`src/rtl/clock_adjust_ctrl.sv`:
```
// Clock-chain sequencer: 1 Hz prescaler, adjust-field FSM, debounced key1/key2/key3 handling.
// Optional key2/key3 auto-repeat is compiled in when CLOCK_ADJ_AUTO_REPEAT_EN is defined.
module clock_adjust_ctrl #(
   parameter int CLK_HZ  = 50_000_000,
   parameter int DEB_CYC = 1_000_000,
   parameter int REP_DLY = 25_000_000,
   parameter int REP_PER = 5_000_000
) (
   input  logic       clk,
   input  logic       rst_n,
   input  logic       i_sw17,
   input  logic       i_key1_n,
   input  logic       i_key2_n,
   input  logic       i_key3_n,
   output logic       o_tick_1hz,
   output logic       o_sec_en,
   output logic [1:0] o_adjust,
   output logic       o_key2,
   output logic       o_key3,
   output logic       o_blink
);

   localparam int PW = (CLK_HZ > 1) ? $clog2(CLK_HZ) : 1;
   localparam int DW = (DEB_CYC > 1) ? $clog2(DEB_CYC) : 1;
   localparam logic [PW-1:0] PRE_MAX  = PW'(CLK_HZ - 1);
   localparam logic [PW-1:0] PRE_HALF = PW'(CLK_HZ / 2);
   localparam logic [DW-1:0] DEB_MAX  = DW'(DEB_CYC - 1);

   if (CLK_HZ < 2 || DEB_CYC < 1 || REP_DLY < 1 || REP_PER < 1) begin : g_param_check
      $error("clock_adjust_ctrl: parameter out of range");
   end

   // Encoding chosen so the state value is directly the adjust field code.
   typedef enum logic [1:0] {
      ST_ADJ_SEC  = 2'd0,
      ST_ADJ_MIN  = 2'd1,
      ST_ADJ_HOUR = 2'd2,
      ST_RUN      = 2'd3
   } state_t;

   state_t        r_state;
   state_t        w_state_nxt;
   logic [PW-1:0] r_presc;
   logic          w_presc_clr;

   logic [2:0]    w_raw;
   logic [2:0]    r_sync1;
   logic [2:0]    r_sync2;
   logic [2:0]    r_deb;
   logic [2:0]    r_deb_d;
   logic [DW-1:0] r_deb_cnt [3];
   logic [2:0]    w_press;
   logic [1:0]    w_rep;

   logic          w_inc_evt;
   logic          w_dec_evt;
   logic          w_adj_active;
   logic          w_key2_nxt;
   logic          w_key3_nxt;
   logic          r_key2;
   logic          r_key3;

   assign w_raw = {i_key3_n, i_key2_n, i_key1_n};

   // Counter runs only while the synchronized level differs from the accepted one,
   // so any bounce back to the accepted level restarts the stability window.
   always_ff @(posedge clk or negedge rst_n) begin
      if (!rst_n) begin
         r_sync1 <= '1;
         r_sync2 <= '1;
         r_deb   <= '1;
         r_deb_d <= '1;
         for (int k = 0; k < 3; k++) begin
            r_deb_cnt[k] <= '0;
         end
      end else begin
         r_sync1 <= w_raw;
         r_sync2 <= r_sync1;
         r_deb_d <= r_deb;
         for (int k = 0; k < 3; k++) begin
            if (r_sync2[k] == r_deb[k]) begin
               r_deb_cnt[k] <= '0;
            end else if (r_deb_cnt[k] == DEB_MAX) begin
               r_deb[k]     <= r_sync2[k];
               r_deb_cnt[k] <= '0;
            end else begin
               r_deb_cnt[k] <= r_deb_cnt[k] + 1'b1;
            end
         end
      end
   end

   assign w_press = r_deb_d & ~r_deb;

`ifdef CLOCK_ADJ_AUTO_REPEAT_EN
   localparam int RMAX = (REP_DLY > REP_PER) ? REP_DLY : REP_PER;
   localparam int RW   = (RMAX > 1) ? $clog2(RMAX) : 1;
   localparam logic [RW-1:0] REP_DLY_MAX = RW'(REP_DLY - 1);
   localparam logic [RW-1:0] REP_PER_MAX = RW'(REP_PER - 1);

   // Index 0 tracks key2, index 1 tracks key3.
   logic [RW-1:0] r_rep_cnt [2];
   logic [1:0]    r_rep_per;

   always_comb begin
      w_rep = '0;
      for (int j = 0; j < 2; j++) begin
         if (!r_deb[j+1] && !w_press[j+1]) begin
            w_rep[j] = r_rep_per[j] ? (r_rep_cnt[j] == REP_PER_MAX)
                                    : (r_rep_cnt[j] == REP_DLY_MAX);
         end
      end
   end

   always_ff @(posedge clk or negedge rst_n) begin
      if (!rst_n) begin
         r_rep_per <= '0;
         for (int j = 0; j < 2; j++) begin
            r_rep_cnt[j] <= '0;
         end
      end else begin
         for (int j = 0; j < 2; j++) begin
            if (r_deb[j+1] || w_press[j+1]) begin
               r_rep_cnt[j] <= '0;
               r_rep_per[j] <= 1'b0;
            end else if (w_rep[j]) begin
               r_rep_cnt[j] <= '0;
               r_rep_per[j] <= 1'b1;
            end else begin
               r_rep_cnt[j] <= r_rep_cnt[j] + 1'b1;
            end
         end
      end
   end
`else
   assign w_rep = '0;
`endif

   assign w_inc_evt    = w_press[1] | w_rep[0];
   assign w_dec_evt    = w_press[2] | w_rep[1];
   assign w_adj_active = i_sw17 && (r_state != ST_RUN);
   // key1 and opposing inc/dec events cancel the pulse.
   assign w_key2_nxt   = w_adj_active && w_inc_evt && !w_dec_evt && !w_press[0];
   assign w_key3_nxt   = w_adj_active && w_dec_evt && !w_inc_evt && !w_press[0];

   always_ff @(posedge clk or negedge rst_n) begin
      if (!rst_n) begin
         r_state <= ST_RUN;
         r_presc <= '0;
         r_key2  <= 1'b0;
         r_key3  <= 1'b0;
      end else begin
         r_state <= w_state_nxt;
         r_key2  <= w_key2_nxt;
         r_key3  <= w_key3_nxt;
         if (w_presc_clr || r_presc == PRE_MAX) begin
            r_presc <= '0;
         end else begin
            r_presc <= r_presc + 1'b1;
         end
      end
   end

   always_comb begin
      w_state_nxt = r_state;
      if (!i_sw17) begin
         w_state_nxt = ST_RUN;
      end else if (w_press[0]) begin
         case (r_state)
            ST_RUN:      w_state_nxt = ST_ADJ_SEC;
            ST_ADJ_SEC:  w_state_nxt = ST_ADJ_MIN;
            ST_ADJ_MIN:  w_state_nxt = ST_ADJ_HOUR;
            default:     w_state_nxt = ST_RUN;
         endcase
      end
      // Leaving adjust restarts the second so the first one after is full length.
      w_presc_clr = (r_state != ST_RUN) && (w_state_nxt == ST_RUN);
      o_adjust    = r_state;
      o_tick_1hz  = (r_presc == PRE_MAX);
      o_sec_en    = (r_presc == PRE_MAX) && (r_state == ST_RUN);
      o_blink     = (r_presc < PRE_HALF) && (r_state != ST_RUN);
   end

   assign o_key2 = r_key2;
   assign o_key3 = r_key3;

endmodule

```
`config.mk`:
```
export PLATFORM = asap7
export DESIGN_NAME = clock_adjust_ctrl
export DESIGN_NICKNAME = d
export VERILOG_FILES = /design/src/rtl/clock_adjust_ctrl.sv
export SDC_FILE = /design/constraint.sdc
export NUM_CORES = 1
export LEC_CHECK = 0
export BUFFER_PORTS_ARGS = -buffer_cell BUFx2_ASAP7_75t_R
export CAP_MARGIN = 20
export CORE_UTILIZATION = 60
export CORNER = TC
export CTS_BUF_LIST = BUFx4_ASAP7_75t_R
export DETAILED_ROUTE_END_ITERATION = 6
export PLACE_DENSITY_LB_ADDON = 0.15
export SLEW_MARGIN = 20
export SYNTH_ARGS = -nofsm -noshare
export SYNTH_HDL_FRONTEND = slang
export SYNTH_SLANG_ARGS = --single-unit
```
`constraint.sdc`:
```
# times in ps, capacitances in fF
create_clock -name clk -period 380 [get_ports clk]
set_input_delay 38 -clock clk [delete_from_list [all_inputs] [get_ports clk]]
set_output_delay 38 -clock clk [all_outputs]
set_load 2 [all_outputs]
```
# Word level (Yosys, flattened, before mapping)
# Index checks and enable logic that the tools add are counted.
# word_totals
reg_bits,102
in_bits,6
output_inout_bits,7
elab_cells,62
# op_classes
add_sub_neg,4
n_lt_le_gt_ge,1
n_eq_ne,11
mux,10
n_bitwise,5
reduce_logical,18
# op_table
cell,count
$mux W20,6
$add A20 B1 Y20 const B,3
$eq A20 B20 Y1 const B,3
$add A26 B1 Y26 const B,1
$eq A26 B26 Y1 const B,1
$lt A26 B25 Y1 const B,1
$mux W26,1
$logic_and A1 B1 Y1,10
$pmux W2 S3,1
$reduce_and A2 Y1,3
$eq A2 B2 Y1 const B,2
$mux W2,2
$and A3 B3 Y3,1
$eq A1 B1 Y1,3
$logic_not A1 Y1,3
$not A1 Y1,3
$not A3 Y3,1
$eq A2 B1 Y1 const B,1
$logic_not A2 Y1,1
$ne A2 B2 Y1 const B,1
$logic_or A1 B1 Y1,1

# Depth between registers and ports, before layout
# depth
depth_word,8
mapped_depth,8
depth_no_buf,5

# Worst setup path before layout
# No wires, ideal clock.
# synth_path
kind,reg-to-reg
startpoint,register r_presc[0]
endpoint,register r_presc[19]
setup_time_ps,18.5
arrival_time_ps,317.1
t_required_ps,361.5
path_slack_ps,44.5
path_stages_with_launch,9
path_buffers,3
period_less_slack_ps,335.5
path_cell_list,DFFASRHQNx1 > OR4x1 > BUFx3 > OR3x1 > BUFx2 > OR4x1 > BUFx2 > XOR2x2 > AND2x4
# synth_via
elab_chain_cells,3
word_cells_on_any_way,4
cone_classes,add/sub: 1; eq/ne: 1; mux: 1; reduce/logical: 1
# synth_rtl
item,line_no,text
start: declaration,43,logic [PW-1:0] r_presc;
start signal: assignment,159,r_presc <= r_presc + 1'b1;
branches (longest 2 deep; another with $add A26 B1 Y26),-,
$mux W26 (*),156,if (w_presc_clr || r_presc == PRE_MAX) begin
# Every way passes the cells marked *.
# A chain may end at the register's enable or synchronous reset.

# Worst setup path after layout
# layout_path
startpoint,register r_presc[1]
endpoint,output port o_sec_en
# layout_via
elab_chain_cells,2
# layout_rtl
item,line_no,text
$eq A26 B26 Y1,180,o_sec_en = (r_presc == PRE_MAX) && (r_state == ST_RUN);
$logic_and A1 B1 Y1,180,
end: declaration,16,"output logic o_sec_en,"
# No other way between the ends.

==> metrics.md <==
| Metric | Value |
|---|---|
| Hold path depth | 4 |
| Final #Nets | 606 |
| IO Port Bufs | 12 |
| Main area contributors after synthesis | DFFASRHQNx1, AND3x1, NAND2x1 |
| Residual DRC | 0 |
| Initial Utilization | 61.0% |
| Number of global-route vias before repair | 4278 |
| Area growth syn-to-layout | 16.2% |
| Fmax | 2710 MHz |
| Die W | 12.9 µm |
| Worst setup SP type | flip-flop |
| Setup tns final | 0 ps |
| Num rows | 40 |
| Post-synthesis cell count | 450 |
| Wire length on M2 | 423 µm |
| Via count | 4564 |
| Root Driver | BUFx4 |
| Critical Path, Cell by Cell | OR4x2 -> OR4x1 -> OR4x1 -> OR3x1 -> INVx1 -> BUFx2 |
| Critical path type | reg2out |
| Tot Pwr | 0.471 mW |
| Hold path endpoint | o_adjust[0] |
| Worst skew pair latency | 69 ps |
| Clk pin slew, worst setup/hold paths | 32 ps |
| Place WS | 39.9 ps |
| Util after Layout | 70.9% |
| Die height | 12.9 µm |
| FF-to-FF path depth | 6 |
| Top Ports | 13 |
| Seq cells post-synth | 102 |
| Final setup fails | 0 |
| M4 Wirelength | 81 µm |
| H-tree level count | 3 |
| M3 wire len | 571 µm |
| WHS | 8.83 ps |
| Period minus WS final | 369 ps |
| Layout Cells excl Fill | 685 |
| Layout cell share with drive strength beyond 1 | 24.3% |
| Pleak | 56.7 nW |
| CORE AREA | 117 µm² |
| Power Density | 5670 nW/µm² |
| Final hold vios | 0 |
| Area of placed instances | 79.2 µm² |
| RePlAce Congestion | 0.538 |
| CTS tree | built |
| Post-DP HPWL | 774 µm |
| Post-synthesis async set-or-reset flop share | 100% |
| Cell accounting for the most synthesized area | DFFASRHQNx1 |
| M2 global-route usage | 19.2% |
| Sequential area share after synthesis | 54.1% |
| Drt pass-1 iters | 4 |
| Post-route cell area | 83.1 µm² |
| CP arrival | 331 ps |
| WL per Instance | 1.60 µm |
| Diodes inserted | 0 |
| Grt peak-use layer | M2 |
| Netlist cell types | 26 |
| Initial drt markers | 118 |
| Synth Warn # | 1 |
| Crit end category | output pin |
| Clock Tree Buf Depth | 2 |
| Largest net degree at the start of global routing | 36 |
| Hold Path Origin | i_sw17 |
| Max Cap Violations | 0 |
| Setup slack after layout | 10.8 ps |
| Vias/cell | 6.66 |
| GRT Total Usage | 8.51% |
| Tightest Pin Transition | 116 ps |
| Crit-path most repeated cell | OR4x1 |
| GRT M4 Usage | 3.10% |
| Delay of the slowest cell on the worst path | 66 ps |
| Reg2Reg Setup Slack | 42 ps |
| Worst reg2reg path endpoint | r_presc[24] |
| Worst vdd ir | 6030 µV |
| Hold Path Class | in2reg |
| DIE AREA | 167 µm² |
| Antenna viol nets, final | 0 |
| Final WL | 1100 µm |
| Placed insts | 642 |
| Worst r2r src | r_presc[1] |
| Worst EP required | 342 ps |
| Rel. slew slack | 63.9% |
| CTS Sinks | 102 |
| Mean Syn Cell Area | 0.159 µm² |
| Result of the run | finished clean |
| Final Skew | 6.97 ps |
| Synth top area share | 54.1% |
| Slowest CP cell | DFFASRHQNx1 |
| Crit path max fanout | 3 |
| Fin crit share | 97.2% |
| Most frequent cell after synthesis | DFFASRHQNx1 |
| First-pass GRT wire length | 1870 µm |
| M3 usage | 17.8% |
| Total grt overflow | 0 |
| Top FF cell, synth | DFFASRHQNx1 |
| Filler cells | 625 |
| Num CTS Buffers | 9 |
| Mapped Area | 71.5 µm² |
| List of most frequent post-synthesis cells | DFFASRHQNx1, AND3x1, NAND2x1 |
| Max-slew violation count | 0 |
cells by family after synthesis:
group                     Yosys count  share of synthesized area, %
xor gates and xnor gates           24                          5.38
buffers and inverters              44                          3.24
and+or+nand+nor                   233                          30.0
other                               1                        0.0611
AOI/OAI and AO/OA                  46                          7.26
DFF                               102                          54.1
routing by layer:
layer	vias up	share of wire [%]
M1	1758	-
M2	2604	39
M4	22	7.4
M6	0	0
M3	180	52
M5	0	1.6
M7	-	0
final cells by class:
class / instances / area [µm²] / share of cell area (%)
flip-flops and latches: 102 / 38.7 / 46.5
multi-input cells: 303 / 30.5 / 36.7
well taps: 80 / 2.33 / 2.81
repair buffers: 48 / 3.89 / 4.69
tie cells: 102 / 4.46 / 5.37
clock inverters: 7 / 0.816 / 0.983
clock buffers: 9 / 0.919 / 1.11
inverters: 34 / 1.49 / 1.79
state kept, by name (all words and copies together) (netlist names):
name       count
r_sync1        3
r_sync2        3
o_key3         1
r_presc       26
r_deb          3
o_key2         1
o_adjust       2
r_deb_d        3
r_deb_cnt     60
critical path, delay by kind of cell, from the launching register on:
kind                   cells  cell delay (ps)
DFF                        1               66
and+or+nand+nor            4              166
buffers and inverters      2               29
where the power goes:
group / internal, mW / switching [mW]
Combinational: 0.0412 / 0.0407
Clock: 0.0522 / 0.110
Sequential: 0.212 / 0.0144
placed cells by master (no fill, tap or decap), types with 15 or more instances in the layout:
master and instances:
AND2x2 18, OAI21x1 23, NAND2x1 48, BUFx3 22, DFFASRHQNx1 102, XOR2x2 17
OR3x1 38, AND3x1 51, BUFx2 25, OR2x2 15, TIEHIx1 102, INVx1 34
OR4x1 24
worst max path at each step:
stage                      from           to  slack (ps)  cells after the start
floorplan            r_presc[0]  r_presc[19]          44                      8
global placement     r_presc[1]     o_sec_en          43                      6
detailed placement   r_presc[1]     o_sec_en          40                      6
CTS                 r_presc[19]     o_sec_en           2                      6
global route         r_presc[1]     o_sec_en          -1                      6
finish               r_presc[1]     o_sec_en          11                      6
what timing repair did:
item                       4_1_cts  5_1_grt
gates resized for setup          1        0
pin swaps                        2        4
hold buffers                    14        0
setup endpoints to repair        2        2
setup buffers                    5        8
hold endpoints to repair        37        0
Note: power is estimated with default switching activity, not from simulation.
